--- config.mk ---
export PLATFORM = ihp-sg13g2
export DESIGN_NAME = fetch_unit
export DESIGN_NICKNAME = d
export VERILOG_FILES = /design/src/rtl/fetch_pkg.sv /design/src/rtl/fetch_fifo.sv /design/src/rtl/fetch_unit.sv
export SDC_FILE = /design/constraint.sdc
export NUM_CORES = 1
export LEC_CHECK = 0
export ABC_AREA = 0
export BUFFER_PORTS_ARGS = -buffer_cell sg13g2_buf_2
export CORE_MARGIN = 17
export CORE_UTILIZATION = 25
export DETAILED_ROUTE_END_ITERATION = 10
export GPL_TIMING_DRIVEN = 0
export PLACE_DENSITY_LB_ADDON = 0.12
export REMOVE_ABC_BUFFERS = 1
export SYNTH_ARGS = -nofsm -noshare
export SYNTH_HDL_FRONTEND = slang
export SYNTH_HIERARCHICAL = 1
export SYNTH_SLANG_ARGS = --single-unit
--- constraint.sdc ---
create_clock -name clk -period 1.8 [get_ports clk]
set_clock_uncertainty 0.2 [all_clocks]
set_input_delay 0.18 -clock clk [delete_from_list [all_inputs] [get_ports clk]]
set_output_delay 0.18 -clock clk [all_outputs]
set_load 0.03 [all_outputs]
--- src/rtl/fetch_pkg.sv ---
// Shared types and defaults for the instruction fetch unit and its prefetch queue.
package fetch_pkg;

    typedef enum logic [1:0] {
        ST_RUN     = 2'd0,
        ST_WAIT    = 2'd1,
        ST_DISCARD = 2'd2
    } fetch_state_t;

    localparam int          DEFAULT_DEPTH    = 4;
    localparam logic [31:0] DEFAULT_RESET_PC = 32'h0000_0000;

    function automatic logic [31:0] word_align(input logic [31:0] addr);
        return {addr[31:2], 2'b00};
    endfunction

    function automatic logic [31:0] next_word_pc(input logic [31:0] addr);
        return addr + 32'd4;
    endfunction

endpackage

--- src/rtl/fetch_fifo.sv ---
// Prefetch queue holding {pc, instr} pairs; flush empties it in one cycle.
module fetch_fifo
    import fetch_pkg::*;
#(
    parameter int DEPTH = DEFAULT_DEPTH,
    localparam int AW = $clog2(DEPTH),
    localparam int CW = AW + 1
) (
    input  logic          clk,
    input  logic          rst,
    input  logic          flush,
    input  logic          push,
    input  logic [63:0]   push_data,
    input  logic          pop,
    output logic [63:0]   head_data,
    output logic [CW-1:0] count
);

    if (DEPTH < 2 || DEPTH > 16 || (DEPTH & (DEPTH - 1)) != 0) begin : g_bad_depth
        $error("fetch_fifo: DEPTH must be a power of two between 2 and 16");
    end

    logic [63:0]   mem [DEPTH];
    logic [AW-1:0] wr_ptr;
    logic [AW-1:0] rd_ptr;
    logic          do_push;
    logic          do_pop;

    assign do_push = push && !flush;
    assign do_pop  = pop && !flush;

    // Storage carries no reset; the head is masked while the queue is empty.
    always_ff @(posedge clk) begin
        if (do_push) begin
            mem[wr_ptr] <= push_data;
        end
    end

    always_ff @(posedge clk or negedge rst) begin
        if (!rst) begin
            wr_ptr <= '0;
            rd_ptr <= '0;
            count  <= '0;
        end else if (flush) begin
            wr_ptr <= '0;
            rd_ptr <= '0;
            count  <= '0;
        end else begin
            if (do_push) begin
                wr_ptr <= wr_ptr + AW'(1);
            end
            if (do_pop) begin
                rd_ptr <= rd_ptr + AW'(1);
            end
            case ({do_push, do_pop})
                2'b10:   count <= count + CW'(1);
                2'b01:   count <= count - CW'(1);
                default: count <= count;
            endcase
        end
    end

    assign head_data = (count != '0) ? mem[rd_ptr] : 64'd0;

endmodule

--- src/rtl/fetch_unit.sv ---
// Instruction fetch: one outstanding memory request, redirect handling, prefetch queue.
module fetch_unit
    import fetch_pkg::*;
#(
    parameter int          DEPTH    = DEFAULT_DEPTH,
    parameter logic [31:0] RESET_PC = DEFAULT_RESET_PC
) (
    input  logic        clk,
    input  logic        rst,
    output logic        imem_req,
    output logic [31:0] imem_addr,
    input  logic        imem_ack,
    input  logic [31:0] imem_rdata,
    input  logic        redirect,
    input  logic [31:0] redirect_pc,
    output logic        instr_valid,
    output logic [31:0] instr,
    output logic [31:0] instr_pc,
    input  logic        instr_ready
);

    localparam int            CW      = $clog2(DEPTH) + 1;
    localparam logic [CW-1:0] DEPTH_C = CW'(DEPTH);

    fetch_state_t  state;
    logic [31:0]   fetch_pc;
    logic [CW-1:0] count;
    logic [63:0]   head_data;
    logic          has_room;
    logic          push;
    logic          pop;

    assign has_room    = (count < DEPTH_C);
    assign push        = (state == ST_WAIT) && imem_ack && !redirect;
    assign instr_valid = (count != '0) && !redirect;
    assign pop         = instr_valid && instr_ready;
    assign instr_pc    = head_data[63:32];
    assign instr       = head_data[31:0];

    fetch_fifo #(
        .DEPTH (DEPTH)
    ) u_fifo (
        .clk       (clk),
        .rst       (rst),
        .flush     (redirect),
        .push      (push),
        .push_data ({imem_addr, imem_rdata}),
        .pop       (pop),
        .head_data (head_data),
        .count     (count)
    );

    // A redirect always rewrites fetch_pc; the state decides what happens to an in-flight request.
    always_ff @(posedge clk or negedge rst) begin
        if (!rst) begin
            state     <= ST_RUN;
            fetch_pc  <= word_align(RESET_PC);
            imem_addr <= word_align(RESET_PC);
            imem_req  <= 1'b0;
        end else begin
            if (redirect) begin
                fetch_pc <= word_align(redirect_pc);
            end
            case (state)
                ST_RUN: begin
                    if (!redirect && has_room) begin
                        state     <= ST_WAIT;
                        imem_req  <= 1'b1;
                        imem_addr <= fetch_pc;
                    end
                end
                ST_WAIT: begin
                    if (imem_ack) begin
                        state    <= ST_RUN;
                        imem_req <= 1'b0;
                        if (!redirect) begin
                            fetch_pc <= next_word_pc(imem_addr);
                        end
                    end else if (redirect) begin
                        state <= ST_DISCARD;
                    end
                end
                ST_DISCARD: begin
                    if (imem_ack) begin
                        state    <= ST_RUN;
                        imem_req <= 1'b0;
                    end
                end
                default: begin
                    state    <= ST_RUN;
                    imem_req <= 1'b0;
                end
            endcase
        end
    end

endmodule

Word-level counts from Yosys, hierarchy flattened
Memory sizes are Yosys's and may differ from the RTL's.
Index checks and enable logic that the tools add are counted.
{"block": "word_totals", "register_bits": 74, "latch_bits": 0, "mem_bits_rw": 256, "mem_bits_ro": 0, "inputBits": 69, "output_inout_bits": 98, "n_memories": 1}
{"block": "op_classes", "add_sub_neg": 5, "mul": 0, "div": 0, "magnitude_cmp": 1, "n_eq_ne": 8, "shifts": 0, "mux": 21, "bitwise_logic": 0, "reduce_logical": 17}
{"name": "u_fifo.mem", "words": 4, "width": 64, "read_ports": 1, "rd_clocked_by_memory_dff": 0, "wr": 1, "line_no": "fetch_fifo.sv:23", "rtl": "logic [63:0] mem [DEPTH];"}
{"operator": "two-way mux 32 bit", "count": 4}
{"operator": "two-way mux 64 bit", "count": 1}
{"operator": "adder 32 x 3 -> 32 bit (second input constant)", "count": 1}
{"operator": "two-way mux 2 bit", "count": 8}
{"operator": "logical AND 1 bit", "count": 7}
{"operator": "one-hot mux 2 bit (3 select lines)", "count": 1}
{"operator": "one-hot mux 3 bit (2 select lines)", "count": 1}
{"operator": "nonzero test 3 bit", "count": 2}
{"operator": "adder 2 x 1 -> 2 bit (second input constant)", "count": 2}
{"operator": "== test 2 x 1 -> 1 bit (second input constant)", "count": 2}
{"operator": "== test 2 bit (second input constant)", "count": 2}
{"operator": "two-way mux 1 bit", "count": 4}
{"operator": "inequality test 2 bit (second input constant)", "count": 2}
{"operator": "AND reduction 2 bit", "count": 2}
{"operator": "nonzero test 2 bit", "count": 2}
{"operator": "adder 3 x 1 -> 3 bit (second input constant)", "count": 1}
{"operator": "less-than comparator 3 bit (second input constant)", "count": 1}
{"operator": "two-way mux 3 bit", "count": 1}
{"operator": "inequality test 3 bit (second input constant)", "count": 1}
{"operator": "AND reduction 3 bit", "count": 1}
{"operator": "subtractor 3 x 1 -> 3 bit (second input constant)", "count": 1}
{"operator": "logical NOT 2 bit", "count": 1}
{"operator": "inequality test 2 x 1 -> 1 bit (second input constant)", "count": 1}
{"operator": "one-hot mux 1 bit (2 select lines)", "count": 1}
{"operator": "2 further kinds", "count": 2}

Depth between registers and ports, before layout
Gate-level depths: netlist of the first run.
{"block": "depth", "ltp_word": 7, "depth_mapped": 10}

Hierarchy
The synthesis of the first run kept the hierarchy.
{"module": "fetch_fifo", "instances": 1, "cells_each": 733, "area_per_inst_um2": 22409.6, "seq_area_each_um2": 12884.1}
{"module": "fetch_unit", "instances": 1, "cells_each": 328, "area_per_inst_um2": 6093.8, "seq_area_each_um2": 3282.2}

Least setup slack after synthesis of the first run
OpenSTA, ideal clock, no wires.
{"block": "synth_path", "path_type": "register to register", "start": "reg state[0]", "end": "mem u_fifo.mem[0][34]", "setup_ns": 0.124, "arrival_ns": 1.333, "setup_slack_ns": 0.143, "stages_incl_launch_ff": 11, "n_path_buf": 3, "synth_period_minus_slack_ns": 1.657, "path_cell_list": "dfrbpq_1 -> nor2b_1 -> and2_1 -> nand2_1 -> inv_1 -> buf_2 -> nand2b_2 -> nor3_2 -> buf_8 -> buf_16 -> mux2_1"}
{"block": "synth_between", "elab_chain_len": 6}
{"item": "start: declaration", "line_no": "fetch_unit.sv:25", "rtl": "fetch_state_t state;"}
{"item": "start signal: assignment", "line_no": "fetch_unit.sv:56", "rtl": "state <= ST_RUN;"}
{"item": "start signal: assignment", "line_no": "fetch_unit.sv:67", "rtl": "state <= ST_WAIT;"}
{"item": "start signal: assignment", "line_no": "fetch_unit.sv:74", "rtl": "state <= ST_RUN;"}
{"item": "== test 2 x 1 -> 1 bit", "line_no": "fetch_unit.sv:34", "rtl": "assign push = (state == ST_WAIT) && imem_ack && !redirect;"}
{"item": "logical AND 1 bit (2 in series)", "line_no": "fetch_unit.sv:34"}
{"item": "net push", "line_no": "fetch_unit.sv:30", "rtl": "logic push;"}
{"item": "logical AND 1 bit", "line_no": "fetch_fifo.sv:29", "rtl": "assign do_push = push && !flush;"}
{"item": "two-way mux 1 bit", "line_no": "fetch_fifo.sv:34", "rtl": "if (do_push) begin"}
{"item": "two-way mux 1 bit (implied by the code)", "line_no": "fetch_fifo.sv:35", "rtl": "mem[wr_ptr] <= push_data;"}
{"item": "end: declaration", "line_no": "fetch_fifo.sv:23"}
The timed path passes the listed nets, and every way through them passes these cells.

Worst setup path in the final report of the first run
{"block": "layout_path", "start": "in redirect", "end": "reg imem_addr[25]"}
{"block": "layout_between", "elab_chain_len": 3}
{"item": "start: declaration", "line_no": "fetch_unit.sv:14", "rtl": "input logic redirect,"}
{"item": "logical NOT 1 bit", "line_no": "fetch_unit.sv:66", "rtl": "if (!redirect && has_room) begin"}
{"item": "logical AND 1 bit", "line_no": "fetch_unit.sv:66"}
{"item": "AND reduction 2 bit (no line)"}
{"item": "end signal: assignment", "line_no": "fetch_unit.sv:58", "rtl": "imem_addr <= word_align(RESET_PC);"}
{"item": "end signal: assignment", "line_no": "fetch_unit.sv:69", "rtl": "imem_addr <= fetch_pc;"}
{"item": "end: declaration", "line_no": "fetch_unit.sv:11", "rtl": "output logic [31:0] imem_addr,"}
Every way passes these cells.
A chain may end at the register's enable or synchronous reset.

==> flow_summary.json, run 1 <==
{
  "holdCritPathClass": "reg -> reg",
  "layout_common_cells": "323 x dfrbpq_1, 291 x mux2_1, 256 x tiehi, 185 x buf_2, 86 x nor2b_1",
  "cts_sinks": 330,
  "p_total_uw": 22600,
  "reg2reg_depth": 8,
  "dieArea_mm2": 0.138,
  "cts_tree": "built",
  "r2r_end": "fetch_pc[20]$_DFF_PN0_",
  "cp_max_fo": 8,
  "r2r-start": "imem_addr[15]$_DFFE_PN0P_",
  "critPathArrivalTime_ns": 1.70,
  "start_util": 0.254,
  "cts-root-buf": "buf_16",
  "num_tap_cells": 0,
  "drc": 0,
  "synth_cell_type_count": 32,
  "port-buffer-count": 164,
  "die_width_um": 372,
  "grt_pass1_vias": 11300,
  "fin_nets": 1772,
  "drt-wirelength-per-cell_um": 38.8,
  "antenna_found_initial": 0,
  "slew_viol_final": 0,
  "cp_top_family": "buffers and inverters",
  "crit_required_ns": 1.76,
  "die_h_um": 372,
  "setup.worst_path.start_class": "primary input",
  "final_common_cell": "dfrbpq_1",
  "end_kind": "flop",
  "crit_chain": "buf_2 > buf_1 > buf_1 > nor4_2 > buf_2 > buf_1 > buf_2 > mux2_1",
  "syn_avg_cell_area_um2": 26.9,
  "rows": 88,
  "vdd_drop_max_v": 0.00674,
  "fanout_violations": 0,
  "multiInputGateArea_mm2": 0.0107,
  "place.gp.congestion": 0.496,
  "io_pins": 167,
  "instances_no_fill": 1708,
  "clk_latency_ns": 0.28,
  "ctsHtreeMaxLevel": 3,
  "finalWirelength_mm": 66.2,
  "synth_ff_type": "dfrbpq_1",
  "rrSetupSlack_ns": 0.09,
  "slowest_delay_ns": 0.23,
  "relSlewSlack": 0.872,
  "clock.fmax_ghz": 0.575,
  "hold_viol_final": 0,
  "power_leakage_uw": 4.99,
  "place_inst": 1558,
  "worstMarginPinSlew_ns": 0.322,
  "synthCells": 1061,
  "globalRouteOverflowTotal": 0,
  "power_density_mw_per_mm2": 613,
  "drt-initial-drc-count": 315,
  "grt.total_usage": 0.0630,
  "fin_util": 0.329,
  "vias": 9885,
  "syn_to_final_growth_pct": 29.3,
  "critical_path.startpoint": "redirect",
  "clk_path_buf_depth": 3,
  "num_antenna_cells": 0,
  "cp.buffers_inverters": 6,
  "synth-seq-area-share": 0.567,
  "core_area_mm2": 0.112,
  "stdcell_area_mm2": 0.0369,
  "cp_num_cells": 8,
  "cp_slowest_cell": "buf_2",
  "fin_tns_setup_ns": 0,
  "routed_via_density": 5.79,
  "cts_buffers": 51,
  "postPlaceCellArea_mm2": 0.0313,
  "crit_type": "in -> reg",
  "synthesis.area_mm2": 0.0285,
  "fin_crit_sh": 0.965,
  "setup_violations": 0,
  "drive_gt1_frac": 0.208,
  "grt_pass1_wl_mm": 95.9,
  "ys_ff_latch": 330,
  "crit_end": "imem_addr[25]$_DFFE_PN0P_",
  "cts.clk_slew.worst_paths_ns": 0.03,
  "detail-route-antenna-nets": 0,
  "drt_pass1_iterations": 4,
  "fill_cells": 7053,
  "min_period_ns": 1.74,
  "cap_violations": 0,
  "status": "complete, no violations",
  "yosys_warnings": 4,
  "grt_max_degree": 9,
  "hpwl_mm": 49.1,
  "regArea_mm2": 0.0162
}
==> layer usage <==
| layer | up-vias | track usage | wire, um |
|---|---|---|---|
| Metal1 | 5257 | - | - |
| Metal2 | 4581 | 0.138 | 33300 |
| Metal3 | 47 | 0.115 | 32800 |
| Metal4 | 0 | 0 | 180 |
| Metal5 | - | 0 | 0 |
==> synth_stat cells (6+ instances only) <==
cell type,count,area (um2)
a21oi_1,9,81.6
a22oi_1,22,239
and2_1,6,54.4
buf_1,25,181
buf_16,24,1090
buf_2,9,81.6
buf_8,11,259
dfrbpq_1,330,16200
inv_1,6,32.7
mux2_1,291,5280
mux4_1,64,2440
nand2_1,28,203
nand3_1,20,181
nand4_1,14,152
nor2_1,18,131
nor2b_1,91,826
nor3_1,9,81.6
o21ai_1,28,254
xnor2_1,9,131
xor2_1,19,276
==> power by group <==
group	switching [uW]	internal, uW
Combinational	1670	2020
Sequential	456	11400
Clock	2420	4680
==> kinds of logic (layout without fill, tap and decap cells) <==
logic type                Yosys count  in the layout  synth area share
AOI/OAI and AO/OA                  59             59            0.0201
other                               1            256          0.000255
DFF                               330            330             0.567
buffers and inverters              77            469            0.0587
xor gates and xnor gates           28             28            0.0143
muxes                             356            356             0.271
and+or+nand+nor                   210            210            0.0680
==> worst register-to-register path: cells and delay by family, from the launching register on <==
family,cells,stage delay (ns)
buffers and inverters,3,0.49
DFF,1,0.22
and+or+nand+nor,5,0.68
==> stage by stage <==
step                hold slack [ns]  setup WS [ns]
floorplan                    0.0327          -1.66
global placement             0.0709          -5.20
detailed placement           0.0788          -1.87
CTS                          0.0742        -0.0303
global route                 0.0799        -0.0108
finish                       0.0874         0.0622
==> final cells by class <==
cell class / instances / share of cell area
inverters: 6 / 0.00123
tie cells: 256 / 0.0504
clock buffers: 58 / 0.0714
flip-flops and latches: 330 / 0.439
repair buffers: 405 / 0.147
multi-input cells: 653 / 0.291
==> timing repair <==
| item | in CTS | in global routing |
|---|---|---|
| hold buffers | 64 | 0 |
| endpoints found under the setup margin | 361 | 255 |
| resized for setup | 251 | 30 |
| pin swaps | 10 | 8 |
| hold endpoints to repair | 162 | 0 |
| setup buffers | 21 | 14 |
==> registers in the layout (all words and copies together) (netlist names) <==
register / flops
fetch_pc: 32
imem_addr: 32
imem_req: 1
state: 2
u_fifo/count: 3
u_fifo/mem: 256
u_fifo/rd_ptr: 2
u_fifo/wr_ptr: 2
==> how the worst min path moves through the flow <==
stage,start,end,slack (ns),depth (start not counted)
final,fetch_pc[11]$_DFF_PN0_,imem_addr[11]$_DFFE_PN0P_,0.09,2
after detailed placement,fetch_pc[10]$_DFF_PN0_,imem_addr[10]$_DFFE_PN0P_,0.08,2
after CTS,redirect,u_fifo/count[0]$_DFFE_PN0P_,0.07,3
after floorplan,redirect,fetch_pc[0]$_DFF_PN0_,0.03,1
after global routing,redirect,u_fifo/count[0]$_DFFE_PN0P_,0.08,3
after global placement,fetch_pc[11]$_DFF_PN0_,imem_addr[11]$_DFFE_PN0P_,0.07,2
No activity file was read; power rests on OpenSTA's default activity.
==> run 2: changes to the inputs <==
==> constraint.sdc (replaced) <==
create_clock -name clk -period 1.8 [get_ports clk]
set_clock_uncertainty 0.2 [all_clocks]
set_input_delay 0.18 -clock clk [delete_from_list [all_inputs] [get_ports clk]]
set_output_delay 0.18 -clock clk [all_outputs]
set_load 0.05 [all_outputs]
==> run 2 against run 1 <==
Compared with the run above: clock power barely moved; sequential power barely moved; utilization rose by 1.3 points; routed wire length rose by 0.82%.
==> flow_summary.json, run 2 (synthesis gave the netlist of run 1 again) <==
{
  "hpwl_mm": 49.1,
  "crit_required_ns": 1.77,
  "regArea_mm2": 0.0162,
  "holdCritPathClass": "reg -> reg",
  "worst_path_most_repeated_cell": "buf_8",
  "fanout_violations": 0,
  "cts_sinks": 330,
  "crit_chain": "nor2b_2 > and2_2 > nand2_2 > buf_8 > inv_8 > buf_16 > nand2b_2 > nor3_2 > buf_8 > buf_16 > buf_1 > buf_8 > mux2_1",
  "cts_tree": "built",
  "start_util": 0.254,
  "cp_slowest_cell": "dfrbpq_2",
  "vias": 9979,
  "hold_viol_final": 0,
  "drt-initial-drc-count": 313,
  "place.gp.congestion": 0.496,
  "vdd_drop_max_v": 0.00769,
  "rows": 88,
  "core_area_mm2": 0.112,
  "routed_via_density": 5.76,
  "layout_common_cells": "319 x dfrbpq_1, 291 x mux2_1, 256 x tiehi, 161 x buf_2, 104 x buf_16",
  "io_pins": 167,
  "p_comb_frac": 0.182,
  "ctsHtreeMaxLevel": 3,
  "syn_to_final_growth_pct": 34.4,
  "slowest_delay_ns": 0.18,
  "grt_max_degree": 9,
  "cp_max_fo": 4,
  "cts.clk_slew.worst_paths_ns": 0.03,
  "globalRouteOverflowTotal": 0,
  "p_int_uw": 18200,
  "drc": 0,
  "status": "complete, no violations",
  "worstMarginPinSlew_ns": 0.295,
  "dieArea_mm2": 0.138,
  "critPathArrivalTime_ns": 1.73,
  "end_kind": "flop",
  "crit_type": "reg -> reg",
  "drt-wirelength-per-cell_um": 38.6,
  "final_common_cell": "dfrbpq_1",
  "cts_buffers": 51,
  "min_period_ns": 1.77,
  "clk_latency_ns": 0.28,
  "cp_top_family": "buffers and inverters",
  "p_sw_uw": 4890,
  "grt_pass1_wl_mm": 96.2,
  "num_antenna_cells": 0,
  "detail-route-antenna-nets": 0,
  "largest_register_ffs": 256,
  "slew_viol_final": 0,
  "setup_violations": 0,
  "multiInputGateArea_mm2": 0.0108,
  "grt_pass1_vias": 11400,
  "die_h_um": 372,
  "num_tap_cells": 0,
  "power_density_mw_per_mm2": 604,
  "top_register": "u_fifo/mem",
  "cap_violations": 0,
  "seq_power_share": 0.511,
  "fill_cells": 6951,
  "hold_slack_ns": 0.0868,
  "fin_nets": 1795,
  "finalWirelength_mm": 66.8,
  "die_width_um": 372,
  "clock.fmax_ghz": 0.565,
  "grt.total_usage": 0.0632,
  "power_leakage_uw": 4.94,
  "fin_crit_sh": 0.983,
  "top_regs": "u_fifo/mem: 256 flops, fetch_pc: 32 flops, imem_addr: 32 flops",
  "port-buffer-count": 164,
  "cts-root-buf": "buf_16",
  "fin_tns_setup_ns": 0,
  "cp.buffers_inverters": 7,
  "clk_path_buf_depth": 3,
  "swShare": 0.211,
  "p_clk_frac": 0.307,
  "drt_pass1_iterations": 4,
  "setup.worst_path.start_class": "flop",
  "rsz0062_at_grt": "true",
  "drive_gt1_frac": 0.223,
  "antenna_found_initial": 0,
  "relSlewSlack": 0.882
}
-- run 2: changes by cell type in the layout (fill, tap and decap cells not counted) --
cell / before / now
buf_16: 72 / 104
buf_2: 185 / 161
nor2b_1: 86 / 73
nor2b_2: 5 / 18
buf_1: 70 / 80
buf_4: 16 / 20
dfrbpq_1: 323 / 319
dfrbpq_2: 7 / 11
buf_8: 56 / 57
-- run 2: worst register-to-register path, stage by stage (launching register included) --
cell	delay, ns
dfrbpq_2	0.18
nor2b_2	0.10
and2_2	0.13
nand2_2	0.07
buf_8	0.10
inv_8	0.03
buf_16	0.06
nand2b_2	0.09
nor3_2	0.14
buf_8	0.13
buf_16	0.08
buf_1	0.09
buf_8	0.09
mux2_1	0.16
-- run 2: worst paths after layout --
kind / cells after the start / end / slack [ns] / start
setup / recovery: 13 / u_fifo/mem[3][50]$_DFFE_PP_ / 0.03 / state[0]$_DFFE_PN0P_
hold / removal: 2 / imem_addr[11]$_DFFE_PN0P_ / 0.09 / fetch_pc[11]$_DFF_PN0_
setup reg to reg: 13 / u_fifo/mem[3][50]$_DFFE_PP_ / 0.03 / state[0]$_DFFE_PN0P_
hold reg to reg: 2 / imem_addr[11]$_DFFE_PN0P_ / 0.09 / fetch_pc[11]$_DFF_PN0_
max in group asynchronous: 6 / fetch_pc[7]$_DFF_PN0_ / 0.24 / rst
min in group asynchronous: 3 / imem_addr[22]$_DFFE_PN0P_ / 0.26 / rst
-- run 2: through the flow --
stage | cell area, um2 | std cells | util | total power (uW) | setup slack, ns
final | 38300 | 1731 | 0.342 | 23100 | 0.0309
after CTS | 37400 | 1708 | 0.334 | 23200 | -0.0424
after global placement | 30200 | 1409 | 0.269 | 15600 | -5.23
after floorplan | 28700 | 1245 | - | 14500 | -1.66
after global routing | 38300 | 1731 | 0.342 | 24000 | -0.0680
after detailed placement | 31300 | 1558 | 0.279 | 15600 | -1.87
-- run 2: cell type report --
type,count,area share
tie,256,0.0485
timing repair buffer,428,0.178
multi-input combinational,653,0.281
sequential,330,0.423
clock buffer,58,0.0687
inverter,6,0.00118
-- run 2: power groups by stage --
stage / clock network (uW) / registers [uW] / logic (uW)
after global placement: 0 / 12200 / 3450
final: 7110 / 11800 / 4210
after global routing: 7530 / 11900 / 4530
after detailed placement: 0 / 11900 / 3730
after floorplan: 0 / 12200 / 2220
after CTS: 7230 / 11800 / 4100
-- run 2: repair_timing --
| item | CTS | global route |
|---|---|---|
| setup endpoints to repair | 361 | 290 |
| endpoints found under the hold margin | 162 | 0 |
| hold buffers | 64 | 0 |
| gates cloned | 0 | 0 |
| setup buffers | 34 | 29 |
| pin swaps | 10 | 10 |
| gates resized for setup | 305 | 75 |
-- run 2: metal layers --
metal | wire length, um | part of all wire | track usage
Metal5 | 0 | 0 | 0
Metal4 | 411 | 0.0062 | 0
Metal3 | 33100 | 0.50 | 0.116
Metal2 | 33300 | 0.50 | 0.138
==> run 3: changes to the inputs <==
--- a/config.mk
+++ b/config.mk
@@ -5,13 +5,13 @@
 export SDC_FILE = /design/constraint.sdc
 export NUM_CORES = 1
 export LEC_CHECK = 0
-export ABC_AREA = 0
+export ABC_AREA = 1
 export BUFFER_PORTS_ARGS = -buffer_cell sg13g2_buf_2
 export CORE_MARGIN = 17
 export CORE_UTILIZATION = 25
 export DETAILED_ROUTE_END_ITERATION = 10
 export GPL_TIMING_DRIVEN = 0
-export PLACE_DENSITY_LB_ADDON = 0.12
+export PLACE_DENSITY_LB_ADDON = 0.15
 export REMOVE_ABC_BUFFERS = 1
 export SYNTH_ARGS = -nofsm -noshare
 export SYNTH_HDL_FRONTEND = slang
==> run 3 against run 2 <==
Compared with the run above: the flow now finishes with violations (negative setup slack); non-clock buffer count is 156 higher; via count is 42% higher; clock-buffer cell count stayed put; largest cell class unchanged; register-to-register slack worse by 0.73 ns; critical endpoint is now fetch_pc[27]$_DFF_PN0_; sequential share of layout area is 5.2 points lower; die area is 3.8% higher; design area is 14% higher; combinational power is 140% higher; routed wire length is 17% higher; area after synthesis is 4.1% higher; total power is 33% higher.
==> flow_summary.json, run 3 <==
{
  "status": "complete, but fails checks",
  "violations": "negative setup slack",
  "r2r-start": "imem_addr[3]$_DFFE_PN0P_",
  "io_pins": 167,
  "fin_nets": 2665,
  "fill_cells": 7360,
  "die_width_um": 379,
  "clk_latency_ns": 0.28,
  "grt_max_degree": 9,
  "crit_required_ns": 1.76,
  "place_inst": 2329,
  "synth_ff_type": "dfrbpq_1",
  "synthesis.area_mm2": 0.0297,
  "instances_no_fill": 2601,
  "critPathArrivalTime_ns": 2.46,
  "regArea_mm2": 0.0162,
  "core_area_mm2": 0.117,
  "holdCritPathClass": "reg -> reg",
  "relSlewSlack": 0.897,
  "power_density_mw_per_mm2": 703,
  "fin_crit_sh": 1.39,
  "vias": 14200,
  "top_regs": "u_fifo/mem: 256 flops, fetch_pc: 32 flops, imem_addr: 32 flops",
  "cts_sinks": 330,
  "whs_path_depth": 2,
  "multiInputGateArea_mm2": 0.0107,
  "vdd_drop_max_v": 0.0483,
  "setup_violations": 273,
  "cts-root-buf": "buf_16",
  "stdcell_area_mm2": 0.0437,
  "syn_avg_cell_area_um2": 16.2,
  "final_common_cell": "o21ai_1",
  "cts_tree": "built",
  "power_leakage_uw": 4.95,
  "synthTopCellsByCount": "348 x o21ai_1, 335 x nand2_1, 330 x dfrbpq_1, 187 x inv_1, 163 x a21oi_1",
  "clk_path_buf_depth": 3,
  "largest_register_ffs": 256,
  "yosys_warnings": 4,
  "hold_end": "u_fifo/mem[1][12]$_DFFE_PP_",
  "reg2reg_depth": 21,
  "layout_common_cells": "348 x o21ai_1, 322 x dfrbpq_1, 279 x nand2_1, 256 x tiehi, 178 x inv_1",
  "synth-seq-area-share": 0.545,
  "fin_tns_setup_ns": -40.18,
  "cap_violations": 0,
  "ys_ff_latch": 330,
  "r2r_end": "fetch_pc[27]$_DFF_PN0_",
  "setup.worst_path.start_class": "flop",
  "ctsHtreeMaxLevel": 3,
  "rows": 90,
  "grt_pass1_wl_mm": 115,
  "port-buffer-count": 164,
  "routed_via_density": 5.46,
  "die_h_um": 379,
  "synth_top_area_share": 0.545,
  "worstMarginPinSlew_ns": 0.259,
  "synthTopCellsByArea": "dfrbpq_1 54%, o21ai_1 11%, nand2_1 8.2%",
  "cp_max_fo": 6,
  "grt.total_usage": 0.0706,
  "drc": 0,
  "end_kind": "flop",
  "rsz0062_at_grt": "true",
  "postPlaceCellArea_mm2": 0.0323,
  "syn_to_final_growth_pct": 47.1,
  "drt-initial-drc-count": 518,
  "num_tap_cells": 0,
  "cts.clk_slew.worst_paths_ns": 0.02,
  "crit_type": "reg -> reg",
  "num_antenna_cells": 0,
  "dieArea_mm2": 0.143,
  "p_total_uw": 30700,
  "synth.largest_area_cell": "dfrbpq_1",
  "synthCells": 1829,
  "place.gp.congestion": 0.497,
  "drive_gt1_frac": 0.234,
  "finalWirelength_mm": 78.4,
  "fanout_violations": 0,
  "grt_pass1_vias": 14900,
  "drt-wirelength-per-cell_um": 30.1,
  "hpwl_mm": 56.9,
  "min_period_ns": 2.50,
  "cts_buffers": 51,
  "clock.fmax_ghz": 0.401,
  "timing.final.ws_setup_ns": -0.696,
  "antenna_found_initial": 0,
  "slew_viol_final": 0,
  "hold_start": "u_fifo/mem[1][12]$_DFFE_PP_",
  "globalRouteOverflowTotal": 0,
  "synth_most_common_cell": "o21ai_1",
  "detail-route-antenna-nets": 0,
  "top_register": "u_fifo/mem",
  "synth_cell_type_count": 30,
  "hold_viol_final": 0,
  "rrSetupSlack_ns": -0.70,
  "place_ws_ns": -1.95,
  "drt_pass1_iterations": 4,
  "start_util": 0.254
}
## run 3: cell types whose count changed after synthesis, moves of 64 or more
| cell | before | now |
|---|---|---|
| nand3_1 | 20 | 103 |
| nand2b_1 | 3 | 132 |
| mux4_1 | 64 | 0 |
| nand2_1 | 28 | 335 |
| nor2b_1 | 91 | 1 |
| a21oi_1 | 9 | 163 |
| o21ai_1 | 28 | 348 |
| mux2_1 | 291 | 7 |
| inv_1 | 6 | 187 |
## run 3: stage by stage
stage / utilization / hold WS [ns]
floorplan: - / 0.0613
global placement: 0.263 / 0.0749
detailed placement: 0.276 / 0.0784
CTS: 0.349 / 0.0357
global route: 0.373 / 0.0636
finish: 0.373 / 0.0806
## run 3: how the worst max path moves through the flow
stage               depth (start not counted)                     endpoint                     start
finish                                     21       fetch_pc[27]$_DFF_PN0_  imem_addr[3]$_DFFE_PN0P_
global route                               19       fetch_pc[31]$_DFF_PN0_  imem_addr[2]$_DFFE_PN0P_
CTS                                        19       fetch_pc[31]$_DFF_PN0_  imem_addr[2]$_DFFE_PN0P_
detailed placement                         14       fetch_pc[31]$_DFF_PN0_  imem_addr[5]$_DFFE_PN0P_
global placement                            8  u_fifo/mem[2][21]$_DFFE_PP_                  redirect
floorplan                                   8   u_fifo/mem[1][0]$_DFFE_PP_                  imem_ack
## run 3: metal layers
metal | GRT usage | up-vias | wire [um]
Metal1 | - | 7581 | -
Metal2 | 0.159 | 6478 | 39700
Metal3 | 0.125 | 136 | 37400
Metal4 | 0.00149 | 0 | 1200
Metal5 | 0 | - | 0
## run 3: worst max-delay path: stages (launching register included)
cell and delay, ns:
dfrbpq_2 0.19, nand2_2 0.07, nor3_2 0.09, nand4_1 0.11
buf_4 0.11, nor3_2 0.15, nand4_1 0.12, buf_2 0.13
nor3_2 0.12, nand4_1 0.12, buf_4 0.12, nor3_2 0.08
nand4_1 0.11, buf_4 0.13, nor3_2 0.09, buf_8 0.10
buf_2 0.08, buf_8 0.06, inv_2 0.03, nand2b_1 0.04
nand3_1 0.07, nand3_1 0.05
## run 3: logic make-up (layout without fill, tap and decap cells)
family,Yosys count,count (layout),share of synthesized area
DFF,330,330,0.545
buffers and inverters,316,833,0.110
xor gates and xnor gates,4,4,0.00196
and+or+nand+nor,638,638,0.174
AOI/OAI and AO/OA,533,533,0.165
other,1,256,0.000244
muxes,7,7,0.00428
## run 3: timing repair
| action | CTS | global route |
|---|---|---|
| hold buffers | 64 | 0 |
| hold endpoints to repair | 161 | 0 |
| setup buffers | 131 | 75 |
| gates resized for setup | 630 | 265 |
| pin swaps | 40 | 36 |
| endpoints found under the setup margin | 362 | 388 |
## run 3: cell type report
class                      instances  area share
clock buffer                      58      0.0602
tie                              256      0.0425
inverter                         191      0.0246
multi-input combinational       1182       0.245
timing repair buffer             584       0.257
sequential                       330       0.370
## run 3: power breakdown
| group | internal (uW) | switching (uW) |
|---|---|---|
| registers | 12700 | 833 |
| logic | 4190 | 5910 |
| clock network | 4680 | 2410 |
| total | 21600 | 9160 |
